**src/rtl/mem_req_ctrl_pkg.sv**
```systemverilog
// Shared types, FSM state encodings and sizing helper for mem_req_ctrl.
package mem_req_ctrl_pkg;

   typedef logic [7:0] tag_t;

   localparam logic [0:0] ST_NORMAL = 1'b0;
   localparam logic [0:0] ST_DRAIN  = 1'b1;

   // Width needed to count 0..max_out inclusive.
   function automatic int unsigned cnt_width(input int unsigned max_out);
      return unsigned'($clog2(max_out + 1));
   endfunction

endpackage

```
**src/rtl/mem_req_ctrl_counter.sv**
```systemverilog
// Up/down/load counter that never wraps past 0 or past MAX.
module updown_sat_counter
   import mem_req_ctrl_pkg::*;
#(
   parameter int unsigned WIDTH = 2,
   parameter int unsigned MAX   = 3
) (
   input  logic             clk_i,
   input  logic             rst_n_i,
   input  logic             up,
   input  logic             down,
   input  logic             load,
   input  logic [WIDTH-1:0] load_val,
   output logic [WIDTH-1:0] count
);

   localparam logic [WIDTH-1:0] MAX_C = WIDTH'(MAX);

   // Load wins; simultaneous up and down cancel out.
   always_ff @(posedge clk_i or negedge rst_n_i) begin
      if (!rst_n_i) begin
         count <= '0;
      end else if (load) begin
         count <= load_val;
      end else if (up && !down && count != MAX_C) begin
         count <= count + 1'b1;
      end else if (down && !up && count != '0) begin
         count <= count - 1'b1;
      end
   end

endmodule

```
**src/rtl/mem_req_ctrl.sv**
```systemverilog
// Memory request controller: limits outstanding requests and discards responses after a flush.
// Optional statistics counters are built when MEM_REQ_CTRL_STATS_EN is defined.
module mem_req_ctrl
   import mem_req_ctrl_pkg::*;
#(
   parameter int unsigned MAX_OUT = 2,
   parameter int unsigned ADDR_W  = 32,
   parameter type         TAG_T   = tag_t
) (
   input  logic              clk_i,
   input  logic              rst_n_i,
   input  logic              flush_i,
   input  logic              req_valid_i,
   output logic              req_ready_o,
   input  logic [ADDR_W-1:0] req_addr_i,
   input  TAG_T              req_tag_i,
   output logic              mem_req_valid_o,
   input  logic              mem_req_ready_i,
   output logic [ADDR_W-1:0] mem_req_addr_o,
   input  logic              mem_rsp_valid_i,
   output logic              rsp_valid_o,
   output logic              fifo_push_o,
   output logic              fifo_pop_o,
   output logic              fifo_flush_o,
   output TAG_T              fifo_data_o,
   output logic [31:0]       stat_issued_o,
   output logic [31:0]       stat_discarded_o
);

   localparam int unsigned   CW        = cnt_width(MAX_OUT);
   localparam logic [CW-1:0] OUT_LIMIT = CW'(MAX_OUT);

   logic [CW-1:0] out_cnt;
   logic [CW-1:0] disc_cnt;
   logic [CW-1:0] disc_load_val;
   logic [0:0]    state;
   logic          can_issue;
   logic          issue;
   logic          rsp_ok;
   logic          rsp_fwd;
   logic          rsp_drop;

   assign state = (disc_cnt != '0) ? ST_DRAIN : ST_NORMAL;

   // rst_n_i gating keeps every handshake output low while reset is held.
   assign can_issue       = rst_n_i && !flush_i && (out_cnt < OUT_LIMIT);
   assign mem_req_valid_o = can_issue && req_valid_i;
   assign req_ready_o     = can_issue && mem_req_ready_i;
   assign issue           = mem_req_valid_o && mem_req_ready_i;

   assign mem_req_addr_o = req_addr_i;
   assign fifo_data_o    = req_tag_i;
   assign fifo_push_o    = issue;
   assign fifo_flush_o   = flush_i;

   // A response with nothing outstanding is ignored so the counters cannot wrap.
   assign rsp_ok   = rst_n_i && mem_rsp_valid_i && (out_cnt != '0);
   assign rsp_fwd  = rsp_ok && !flush_i && (state == ST_NORMAL);
   assign rsp_drop = rsp_ok && !flush_i && (state == ST_DRAIN);

   assign rsp_valid_o = rsp_fwd;
   assign fifo_pop_o  = rsp_fwd;

   assign disc_load_val = out_cnt - CW'(rsp_ok);

   updown_sat_counter #(
      .WIDTH (CW),
      .MAX   (MAX_OUT)
   ) u_out_cnt (
      .clk_i    (clk_i),
      .rst_n_i  (rst_n_i),
      .up       (issue),
      .down     (rsp_ok),
      .load     (1'b0),
      .load_val ('0),
      .count    (out_cnt)
   );

   updown_sat_counter #(
      .WIDTH (CW),
      .MAX   (MAX_OUT)
   ) u_disc_cnt (
      .clk_i    (clk_i),
      .rst_n_i  (rst_n_i),
      .up       (1'b0),
      .down     (rsp_drop),
      .load     (flush_i),
      .load_val (disc_load_val),
      .count    (disc_cnt)
   );

`ifdef MEM_REQ_CTRL_STATS_EN
   logic [31:0] issued_q;
   logic [31:0] discarded_q;

   always_ff @(posedge clk_i or negedge rst_n_i) begin
      if (!rst_n_i) begin
         issued_q    <= '0;
         discarded_q <= '0;
      end else begin
         if (issue) begin
            issued_q <= issued_q + 32'd1;
         end
         if (rsp_drop) begin
            discarded_q <= discarded_q + 32'd1;
         end
      end
   end

   assign stat_issued_o    = issued_q;
   assign stat_discarded_o = discarded_q;
`else
   assign stat_issued_o    = '0;
   assign stat_discarded_o = '0;
`endif

`ifndef SYNTHESIS
   rsp_without_outstanding: assert property (
      @(posedge clk_i) disable iff (!rst_n_i) !(mem_rsp_valid_i && out_cnt == '0));

   disc_within_outstanding: assert property (
      @(posedge clk_i) disable iff (!rst_n_i) disc_cnt <= out_cnt);
`endif

endmodule
```
**config.mk**
```make
export PLATFORM = asap7
export DESIGN_NAME = mem_req_ctrl
export DESIGN_NICKNAME = d
export VERILOG_FILES = /design/src/rtl/mem_req_ctrl_pkg.sv /design/src/rtl/mem_req_ctrl_counter.sv /design/src/rtl/mem_req_ctrl.sv
export SDC_FILE = /design/constraint.sdc
export NUM_CORES = 1
export LEC_CHECK = 0
export ABC_AREA = 0
export BUFFER_PORTS_ARGS = -buffer_cell BUFx2_ASAP7_75t_R
export CORE_AREA = 3 3 9.3 9.5
export CORNER = WC
export CTS_CLUSTER_SIZE = 14
export DETAILED_ROUTE_END_ITERATION = 7
export DIE_AREA = 0 0 12.3 12.5
export PLACE_DENSITY = 0.84
export SLEW_MARGIN = 20
export SYNTH_ARGS = -nofsm -noshare
export SYNTH_HDL_FRONTEND = slang
export SYNTH_SLANG_ARGS = --single-unit
export TNS_END_PERCENT = 5
```
**constraint.sdc**
```tcl
# times in ps, capacitances in fF
create_clock -name clk_i -period 400 [get_ports clk_i]
set_input_delay 20 -clock clk_i [delete_from_list [all_inputs] [get_ports clk_i]]
set_output_delay 20 -clock clk_i [all_outputs]
set_load 1 [all_outputs]
```
# Word-level counts from Yosys, hierarchy flattened
# Cells that the tools add are included.
[word_totals] regBits=4 in_bits=46 out_inout_bits=110 wordCells=36
[classes] add_sub_neg=4 magnitude_cmp=1 n_eq_ne=1 mux=5 bitwise=1 reduce_logical=22
[op_table] op="$logic_and 1x1->1" count=15
[op_table] op="$mux 2" count=4
[op_table] op="$reduce_bool 2->1" count=4
[op_table] op="$sub 2x1->2 const B" count=2
[op_table] op="$logic_not 1->1" count=3
[op_table] op="$add 2x1->2 const B" count=1
[op_table] op="$lt 2x2->1 const B" count=1
[op_table] op="$ne 2x2->1 const B" count=1
[op_table] op="$sub 2x1->2" count=1
[op_table] op="$mux 1" count=1
[op_table] op="$not 1->1" count=1

# Depth between registers and ports, before layout
# Gate-level depths: netlist of the first run.
[logic_depth] word_depth=10 mapped_depth=5 mapped_depth_nobuf=3

# Cells and area by module
# From an unflattened synthesis of the first run, not the netlist that was laid out.
[hier_totals] cells_unflattened=164 hier_area_um2=13.997
[by_module_without_submodules] module="mem_req_ctrl" n_inst=1 cells_per_inst=124 area_each_um2=9.360 seq_area_each_um2=0.000
[by_module_without_submodules] module="updown_sat_counter" n_inst=2 cells_per_inst=20 area_each_um2=2.318 seq_area_each_um2=0.758

# Worst setup path before layout of the first run
# No wires, ideal clock.
[synth_path] kind="flip-flop to flip-flop" start="reg u_out_cnt.count[1]" end="reg u_disc_cnt.count[0]" setup_ps=34.6 arrival_time_ps=243.7 setup_slack_ps=121.8 path_stages_with_launch=5 n_path_buf=1 path_cell_list="DFFASRHQNx1 > BUFx6f > NAND2x1 > AND5x1 > AO211x2"
[synth_between] elab_chain_len=6 word_cells_on_any_way=8 cone_classes="add/sub (1); mux (1); reduce/logical (6)"
[synth_rtl] item="from (decl)" line_no="mem_req_ctrl_counter.sv:14" rtl="output logic [WIDTH-1:0] count"
[synth_rtl] item="from (signal assigned)" line_no="mem_req_ctrl_counter.sv:24" rtl="count <= load_val;"
[synth_rtl] item="from (signal assigned)" line_no="mem_req_ctrl_counter.sv:26" rtl="count <= count + 1'b1;"
[synth_rtl] item="from (signal assigned)" line_no="mem_req_ctrl_counter.sv:28" rtl="count <= count - 1'b1;"
[synth_rtl] item="$reduce_bool 2->1 (*)" line_no="mem_req_ctrl.sv:57" rtl="assign rsp_ok = rst_n_i && mem_rsp_valid_i && (out_cnt != '0);"
[synth_rtl] item="$logic_and 1x1->1 (*)" line_no="mem_req_ctrl.sv:57"
[synth_rtl] item="parallel branches: the longest is 4 deep, another holds $sub 2x1->2"
[synth_rtl] item="to (signal assigned)" line_no="mem_req_ctrl_counter.sv:24"
[synth_rtl] item="to (signal assigned)" line_no="mem_req_ctrl_counter.sv:26"
[synth_rtl] item="to (signal assigned)" line_no="mem_req_ctrl_counter.sv:28"
[synth_rtl] item="to (decl)" line_no="mem_req_ctrl_counter.sv:14"
# Mark *: on every way between the ends.
# A chain may end at the register's enable or synchronous reset.

# Worst setup path after layout of the first run
[layout_path] start="reg u_out_cnt.count[1]" end="out rsp_valid_o"
[layout_between] elab_chain_len=4
[layout_rtl] item="$reduce_bool 2->1" line_no="mem_req_ctrl.sv:57"
[layout_rtl] item="$logic_and 1x1->1" line_no="mem_req_ctrl.sv:57"
[layout_rtl] item="$logic_and 1x1->1 (2 in a row)" line_no="mem_req_ctrl.sv:58" rtl="assign rsp_fwd = rsp_ok && !flush_i && (state == ST_NORMAL);"
[layout_rtl] item="to (decl)" line_no="mem_req_ctrl.sv:21" rtl="output logic rsp_valid_o,"
# No other way between the ends.

==> results of run 1 <==
worst max path at each step:
stage                             startpoint  cells after the start  slack, ps                  end
after detailed placement  u_out_cnt.count[1]                      3         96  u_disc_cnt.count[0]
after floorplan           u_out_cnt.count[1]                      4        122  u_disc_cnt.count[0]
final                     u_out_cnt.count[1]                      3         53          rsp_valid_o
after CTS                 u_out_cnt.count[1]                      3         52           fifo_pop_o
after global routing      u_out_cnt.count[1]                      3         39          rsp_valid_o
after global placement    u_out_cnt.count[1]                      3         98  u_disc_cnt.count[0]
worst reg2reg max path, stage delays in order (launching register included):
cell         delay [ps]
DFFASRHQNx1         129
NAND2x1              43
AND5x1               67
AO211x2              37
layout by cell type (no fill, tap or decap):
master       Yosys  layout
AND2x2           1       1
OA211x2          1       1
NOR2x1           1       1
AND5x2           1       1
AO32x1           2       2
XOR2x2           1       1
NAND2x1          2       2
AND5x1           2       2
AND2x4           1       1
DFFASRHQNx1      4       4
AND4x2           2       2
AO21x1           1       1
INVx1            3       3
TIEHIx1          1       4
INVx2            1       1
TIELOx1          1      64
NAND3x1          1       1
BUFx2          106      16
OR3x1            1       1
AO211x2          1       1
OAI21x1          1       1
registers in the layout, indices dropped and copies added, names as in the netlist:
name / flops
u_disc_cnt.count: 2
u_out_cnt.count: 2
repair_timing:
action | CTS | global route
gates resized for setup | 0 | 0
endpoints found under the hold margin | 4 | 0
setup buffers | 0 | 0
hold buffers | 2 | 0
routing by layer:
layer  vias to the layer above  track usage, %  part of all wire [%]
M5                          24            2.69                    22
M6                           0           0.514                   1.3
M1                         204               -                     -
M3                         109            3.57                    27
M2                         246            2.62                    17
M7                           -               0                     0
M4                          83            5.33                    32
stage by stage:
stage,util [%],instances,area [sq um]
5_1_grt,24.8,157,9.64
4_1_cts,24.8,157,9.64
3_3_place_gp,23.8,152,9.27
3_5_place_dp,23.8,152,9.27
6_report,24.8,157,9.64
2_1_floorplan,-,205,15.3
final cells by class:
type / instances / area, sq um / share of cell area, %
multi-input cells: 19 / 2.45 / 25.4
well taps: 46 / 1.34 / 13.9
inverters: 4 / 0.190 / 1.97
repair buffers: 13 / 0.948 / 9.83
flip-flops and latches: 4 / 1.52 / 15.7
tie cells: 68 / 2.97 / 30.9
clock buffers: 3 / 0.219 / 2.27
where the power goes:
| group | switching, mW | internal (mW) |
|---|---|---|
| sequential | 0.00198 | 0.00844 |
| clock | 0.00345 | 0.00585 |
| combinational | 0.00887 | 0.00562 |
| total | 0.0143 | 0.0199 |
logic make-up after synthesis:
kind of cell,Yosys count,share of synthesized area [%]
AO/OA/AOI/OAI,6,6.36
other,2,0.707
XOR/XNOR,1,1.30
flip-flops,4,12.2
AND/OR/NAND/NOR,12,12.1
buffers and inverters,114,67.3
==> results.py, run 1 <==
metrics = {
    "drt": {
        "avgRoutedWirePerCell_um": 2.38,
        "wl_m2_um": 65,
        "vias": 666,
        "drtIter0Drc": 1,
        "wl_m4_um": 120,
        "drc": 0,
        "finalWirelength_um": 374,
        "wl_m3_um": 102,
        "via_per_inst": 4.24,
        "final_antenna_net_count": 0,
        "firstDrtPassIters": 3,
    },
    "sta": {
        "hold_violations": 0,
        "fin_crit_ps": 347,
        "slew_viol_final": 0,
        "fin_skew_ps": 2.02,
        "min_period_over_period_pct": 86.7,
        "fmax_mhz": 2880,
        "setup_tns_ps": 0,
        "tightest_slew_ps": 108,
        "finalSetupViolCount": 0,
        "slew_headroom_pct": 66.3,
        "rsz0062_at_grt": "false",
        "worst_slack_ps": 53.3,
        "timing.hold.ws_ps": 13.0,
    },
    "synthesis": {
        "yosys_warnings": 1,
        "synth.area.top_cells": "BUFx2 62%, DFFASRHQNx1 12%, AND5x2 2.4%",
        "ys_seq_area_share_pct": 12.2,
        "synth.most_common_cell": "BUFx2",
        "synth_common_cells": "106 x BUFx2, 4 x DFFASRHQNx1, 3 x BUFx3, 3 x INVx1",
        "synth_top_cell_area_share_pct": 62.4,
        "synthFlopType": "DFFASRHQNx1",
        "synth_largest_area_cell": "BUFx2",
        "ys_async_sr_fraction_pct": 100,
        "synth.cell_area_sq_um": 12.4,
        "ys_ff_latch": 4,
        "ys_types": 23,
        "syn_inst": 139,
        "synth_area_per_cell_sq_um": 0.0891,
    },
    "worst_setup_path": {
        "crit_buf_inv": 1,
        "worstSetupEndpointType": "output port",
        "critPathTopFamily": "flip-flops",
        "worstSetupPathType": "flop to output port",
        "r2r_start": "u_out_cnt.count[1]",
        "timing.rr.end": "u_disc_cnt.count[0]",
        "cp_data_required_time_ps": 380,
        "reg2reg_depth": 3,
        "rrSetupSlack_ps": 92,
        "startpoint_type": "flop",
        "slowest_stage": "DFFASRHQNx1",
        "max_stage_delay_ps": 129,
        "path_cells": "NAND2x1, AND5x1, BUFx2",
        "cp_max_fo": 7,
        "worst_ep_arrival_time_ps": 327,
    },
    "global_routing": {
        "grt_pass1_wl_um": 466,
        "overflow": 0,
        "grt_pass1_vias": 685,
        "grt_max_degree": 9,
        "grt_usage_pct": 2.77,
    },
    "cells_and_area": {
        "area_growth_pct": -22.1,
        "n_fill_cell": 204,
        "drive_gt1_share_pct": 22.5,
        "fin_nets": 159,
        "num_antenna_cells": 0,
    },
    "floorplan": {
        "start_util_pct": 31.8,
        "die_w_um": 12.3,
        "core_sq_um": 38.9,
        "io_pins": 156,
        "std_cell_rows": 23,
        "die_area_sq_um": 154,
        "die_y_um": 12.5,
    },
    "place": {
        "place_ws_ps": 96.3,
        "hpwl_um": 351,
        "place_congestion": 0.465,
        "io_buffers": 11,
    },
    "clock_network": {
        "clock_tree.buffer_depth": 2,
        "tritoncts": "done",
        "clock_latency_ps": 50,
        "cts-root-buf": "BUFx2",
        "cts-buffers-inserted": 3,
        "cts_num_sinks": 4,
        "clk_pin_slew_worst_paths_ps": 14,
        "h-tree-depth": 1,
    },
    "worst_hold_path": {
        "min_path_type": "primary input to flop",
        "min-delay-start": "mem_req_ready_i",
        "hold_depth": 2,
        "worstHoldEndpoint": "u_out_cnt.count[1]",
    },
    "pwr": {
        "p_leak_nw": 59.8,
        "irDropWorstVdd_uv": 951,
        "powerDensity_mw_per_mm2": 3560,
        "power_uw": 34.3,
    },
    "status": {
        "status": "finished, final reports clean",
    },
    "run": {
        "cap_viol_max_count": 0,
    },
}
(Power assumes the default switching activity.)
==> inputs of run 2 (changes only) <==
Settings changed: CELL_PAD_IN_SITES_DETAIL_PLACEMENT set to 0, CELL_PAD_IN_SITES_GLOBAL_PLACEMENT set to 1, CORE_AREA 3 3 9.3 9.5 to 3 3 11.2 11.4, DIE_AREA 0 0 12.3 12.5 to 0 0 14.2 14.4, PLACE_DENSITY 0.84 to not set, PLACE_DENSITY_LB_ADDON set to 0.1, SKIP_LAST_GASP set to 1.
==> run 2 against run 1 <==
  * Global-route usage is 0.69 points lower
  * Via count is 3.2% higher
  * Die area is 33% higher
==> results.py, run 2 (synthesis gave the netlist of run 1 again) <==
metrics = {
    "status": {
        "status": "finished, final reports clean",
    },
    "pwr": {
        "swShare_pct": 42.1,
        "internal_power_uw": 19.9,
        "p_switching_uw": 14.5,
        "irDropWorstVdd_uv": 563,
        "power_uw": 34.5,
        "power_frac_comb_pct": 42.0,
        "p_clk_share_pct": 27.5,
        "seqPwrFrac_pct": 30.4,
        "powerDensity_mw_per_mm2": 3440,
        "p_leak_nw": 59.8,
    },
    "drt": {
        "wl_m4_um": 102,
        "wl_m3_um": 127,
        "finalWirelength_um": 372,
        "firstDrtPassIters": 2,
        "drtIter0Drc": 10,
        "drc": 0,
        "final_antenna_net_count": 0,
        "via_per_inst": 4.02,
        "vias": 687,
        "avgRoutedWirePerCell_um": 2.18,
        "wl_m2_um": 69,
    },
    "global_routing": {
        "top_usage_layer": "M3",
        "overflow": 0,
        "grt_max_degree": 9,
        "grt_use_m4_pct": 3.12,
        "grt_pass1_vias": 689,
        "m3_usage_pct": 3.21,
        "grt_pass1_wl_um": 482,
        "m2_usage_pct": 2.01,
        "grt_usage_pct": 2.08,
    },
    "floorplan": {
        "core_sq_um": 66.0,
        "io_pins": 156,
        "die_y_um": 14.4,
        "start_util_pct": 18.7,
        "die_area_sq_um": 204,
        "die_w_um": 14.2,
        "std_cell_rows": 30,
    },
    "cells_and_area": {
        "final_util_pct": 15.2,
        "final_cell_mix": "64 x TIELOx1, 16 x BUFx2, 4 x DFFASRHQNx1, 4 x TIEHIx1, 3 x INVx1",
        "seqCellArea_sq_um": 1.52,
        "layout_commonest_cell": "TIELOx1",
        "area_growth_pct": -18.8,
        "multi_input_area_sq_um": 2.45,
        "num_antenna_cells": 0,
        "drive_gt1_share_pct": 22.5,
        "n_fill_cell": 318,
        "fin_nets": 159,
        "reg_top3": "u_disc_cnt.count x2, u_out_cnt.count x2",
        "stdcell_count": 171,
    },
    "sta": {
        "timing.hold.ws_ps": 11.4,
        "setup_tns_ps": 0,
        "fin_skew_ps": 1.07,
        "hold_violations": 0,
        "slew_viol_final": 0,
        "fin_crit_ps": 346,
        "min_period_over_period_pct": 86.4,
        "rsz0062_at_grt": "false",
        "tightest_slew_ps": 107,
        "slew_headroom_pct": 66.5,
        "fmax_mhz": 2890,
        "finalSetupViolCount": 0,
    },
    "worst_setup_path": {
        "r2r_start": "u_out_cnt.count[1]",
        "cp_max_fo": 7,
        "worstSetupEndpointType": "output port",
        "startpoint": "u_out_cnt.count[1]",
        "cp-endpoint": "rsp_valid_o",
        "cp_data_required_time_ps": 380,
        "rrSetupSlack_ps": 94,
        "reg2reg_depth": 3,
        "worstSetupPathType": "flop to output port",
        "startpoint_type": "flop",
        "worst_ep_arrival_time_ps": 326,
        "timing.rr.end": "u_disc_cnt.count[0]",
    },
    "worst_hold_path": {
        "min_path_type": "primary input to flop",
    },
    "clock_network": {
        "cts_num_sinks": 4,
        "cts-buffers-inserted": 3,
        "tritoncts": "done",
        "clk_pin_slew_worst_paths_ps": 14,
        "h-tree-depth": 1,
        "clock_latency_ps": 49,
        "cts-root-buf": "BUFx2",
        "clock_tree.buffer_depth": 2,
        "cts_setup_buffers": 0,
    },
    "place": {
        "placed_cells": 166,
        "place_congestion": 0.480,
        "hpwl_um": 348,
        "io_buffers": 11,
    },
    "run": {
        "cap_viol_max_count": 0,
    },
}
-- run 2: cell counts in the layout (fill, tap and decap cells not counted) --
Identical to the previous run, type by type.
-- run 2: final cells by class --
class                      instances  area share, %
multi-input combinational         19           24.4
clock buffer                       3           2.18
sequential                         4           15.1
timing repair buffer              13           9.43
tie                               68           29.6
tap                               60           17.4
inverter                           4           1.89
-- run 2: what timing repair did --
item,CTS,global route
hold buffers,2,0
gates resized for setup,0,0
hold endpoints to repair,4,0
-- run 2: through the flow --
| stage | instance area, sq um | setup slack (ps) |
|---|---|---|
| floorplan | 15.3 | 122 |
| global placement | 9.68 | 95.5 |
| detailed placement | 9.68 | 93.4 |
| CTS | 10.0 | 49.6 |
| global route | 10.0 | 34.1 |
| finish | 10.0 | 54.2 |
-- run 2: power groups by stage --
stage | combinational (mW) | sequential (mW) | clock [mW]
floorplan | 0.0268 | 0.00989 | 0
global placement | 0.0135 | 0.0107 | 0
detailed placement | 0.0134 | 0.0107 | 0
CTS | 0.0137 | 0.0106 | 0.00975
global route | 0.0164 | 0.0108 | 0.0105
finish | 0.0145 | 0.0105 | 0.00950
-- run 2: critical path, stage by stage, from the launching register on --
cell	delay (ps)
DFFASRHQNx1	129
NAND2x1	43
AND5x1	70
BUFx2	34
-- run 2: worst min path at each step --
| stage | startpoint | end | cells past startpoint |
|---|---|---|---|
| finish | mem_req_ready_i | u_out_cnt.count[1] | 2 |
| global route | mem_req_ready_i | u_out_cnt.count[1] | 2 |
| CTS | mem_req_ready_i | u_out_cnt.count[1] | 2 |
| detailed placement | rst_n_i | u_disc_cnt.count[1] | 1 |
| global placement | rst_n_i | u_disc_cnt.count[1] | 1 |
| floorplan | rst_n_i | u_disc_cnt.count[0] | 0 |
-- run 2: layer usage --
layer	vias up	part of all wire (%)
M4	88	27
M7	-	0
M2	266	19
M3	105	34
M5	24	19
M1	204	-
M6	0	0.81
==> inputs of run 3 (changes only) <==
Settings changed: BUFFER_PORTS_ARGS -buffer_cell BUFx2_ASAP7_75t_R to not set, CORE_AREA 3 3 11.2 11.4 to 3 3 8.8 9, DIE_AREA 0 0 14.2 14.4 to 0 0 11.8 12, DONT_BUFFER_PORTS set to 1, GPL_TIMING_DRIVEN set to 0, SETUP_SLACK_MARGIN set to 10.0.
==> run 3 against run 2 <==
  * Clock skew is 0.95 ps higher
  * Global-route usage up 3.1 points
  * Final cell count is 49% higher
  * Register-to-register slack improved by 19 ps
  * Fmax grew 3.4%
  * Sequential cell count is the same
  * Critical path type unchanged
  * Highest routed layer is now M5
==> results.py, run 3 (synthesis gave the netlist of run 1 again) <==
metrics = {
    "worst_setup_path": {
        "worst_ep_arrival_time_ps": 314,
        "cp_max_fo": 7,
        "worstSetupPathType": "flop to output port",
        "path_cells": "BUFx6f, NAND2x1, AND5x1, BUFx2",
        "cp_data_required_time_ps": 380,
        "slowest_stage": "DFFASRHQNx1",
        "rrSetupSlack_ps": 113,
        "max_stage_delay_ps": 90,
        "worstSetupEndpointType": "output port",
        "startpoint_type": "flop",
    },
    "clock_network": {
        "clock_latency_ps": 50,
        "ctsResizeCount": 0,
        "cts-root-buf": "BUFx2",
        "holdBufCountCts": 4,
        "cts-buffers-inserted": 3,
        "clock_tree.buffer_depth": 2,
        "cts_setup_buffers": 0,
        "cts_num_sinks": 4,
        "clk_pin_slew_worst_paths_ps": 15,
        "h-tree-depth": 1,
        "tritoncts": "done",
    },
    "floorplan": {
        "core_sq_um": 32.5,
        "start_util_pct": 38.1,
        "die_area_sq_um": 142,
        "die_y_um": 12,
        "io_pins": 156,
        "std_cell_rows": 21,
        "die_w_um": 11.8,
    },
    "pwr": {
        "powerDensity_mw_per_mm2": 2950,
        "power_uw": 50.2,
        "p_leak_nw": 241,
        "power_frac_comb_pct": 61.0,
        "swShare_pct": 38.0,
        "seqPwrFrac_pct": 19.9,
        "p_clk_share_pct": 19.1,
        "internal_power_uw": 30.9,
        "p_switching_uw": 19.1,
        "irDropWorstVdd_uv": 1620,
    },
    "cells_and_area": {
        "area_growth_pct": 37.3,
        "drive_gt1_share_pct": 59.4,
        "reg_top3": "u_disc_cnt.count x2, u_out_cnt.count x2",
        "seqCellArea_sq_um": 1.52,
        "layout_commonest_cell": "BUFx2",
        "multi_input_area_sq_um": 2.45,
        "final_cell_mix": "113 x BUFx2, 64 x TIELOx1, 4 x DFFASRHQNx1, 4 x TIEHIx1",
        "num_antenna_cells": 0,
        "fin_nets": 260,
        "n_fill_cell": 202,
        "final_util_pct": 52.4,
    },
    "global_routing": {
        "overflow": 0,
        "m3_usage_pct": 7.47,
        "grt_max_degree": 8,
        "grt_pass1_wl_um": 820,
        "m2_usage_pct": 4.18,
        "grt_use_m4_pct": 8.04,
        "grt_pass1_vias": 1106,
        "top_usage_layer": "M4",
        "grt_usage_pct": 5.14,
    },
    "sta": {
        "slew_headroom_pct": 74.8,
        "tightest_slew_ps": 80.7,
        "timing.hold.ws_ps": 5.04,
        "fmax_mhz": 2990,
        "rsz0062_at_grt": "false",
        "hold_violations": 0,
        "fin_skew_ps": 2.02,
        "slew_viol_final": 0,
        "min_period_over_period_pct": 83.6,
        "setup_tns_ps": 0,
        "finalSetupViolCount": 0,
        "fin_crit_ps": 334,
    },
    "drt": {
        "firstDrtPassIters": 3,
        "drtIter0Drc": 10,
        "via_per_inst": 4.19,
        "avgRoutedWirePerCell_um": 2.54,
        "drc": 0,
        "finalWirelength_um": 644,
        "final_antenna_net_count": 0,
        "vias": 1064,
    },
    "worst_hold_path": {
        "min_path_type": "primary input to flop",
    },
    "place": {
        "hpwl_um": 628,
        "io_buffers": 0,
        "place_congestion": 0.491,
    },
    "run": {
        "cap_viol_max_count": 0,
    },
    "status": {
        "status": "finished, final reports clean",
    },
}
## run 3: cell types whose count changed in the layout (fill, tap and decap cells not counted), sizes merged
cell  before  now
BUF       16  117
## run 3: worst paths after layout
check,startpoint,end,cells after the start
worst min register to register,u_disc_cnt.count[1],u_disc_cnt.count[1],3
worst max register to register,u_out_cnt.count[1],u_disc_cnt.count[0],4
worst min-delay path,mem_req_ready_i,u_out_cnt.count[1],2
worst max-delay path,u_out_cnt.count[1],rsp_valid_o,4
min in group asynchronous,rst_n_i,u_disc_cnt.count[1],3
max in group asynchronous,rst_n_i,u_out_cnt.count[1],3
## run 3: layout make-up
cell class / instances / area share, %
repair buffers: 4 / 1.72
tie cells: 68 / 17.5
well taps: 42 / 7.20
clock buffers: 3 / 1.29
inverters: 4 / 1.11
multi-input cells: 19 / 14.4
flip-flops and latches: 4 / 8.92
plain buffers: 110 / 47.9
## run 3: power by group through the flow
stage / Sequential (mW) / Clock, mW / Combinational [mW]
after floorplan: 0.00989 / 0 / 0.0268
after CTS: 0.0101 / 0.00980 / 0.0296
final: 0.0100 / 0.00960 / 0.0306
after global placement: 0.0101 / 0 / 0.0288
after global routing: 0.0101 / 0.0105 / 0.0331
after detailed placement: 0.0102 / 0 / 0.0289
## run 3: critical path: cells and delay by family (launching register included)
kind	cells	cell delay [ps]
AND/OR/NAND/NOR	2	96
buffers and inverters	2	77
flip-flops	1	90
## run 3: through the flow
stage	std cells	setup WS, ps	area, sq um
2_1_floorplan	205	122	15.3
3_3_place_gp	247	115	16.5
3_5_place_dp	247	112	16.5
4_1_cts	254	59.6	17.0
5_1_grt	254	47.8	17.0
6_report	254	65.7	17.0
## run 3: layer usage
| layer | part of all wire, % | wire (um) |
|---|---|---|
| M3 | 32 | 204 |
| M6 | 0 | 0 |
| M4 | 29 | 186 |
| M2 | 16 | 101 |
| M5 | 24 | 152 |
| M7 | 0 | 0 |
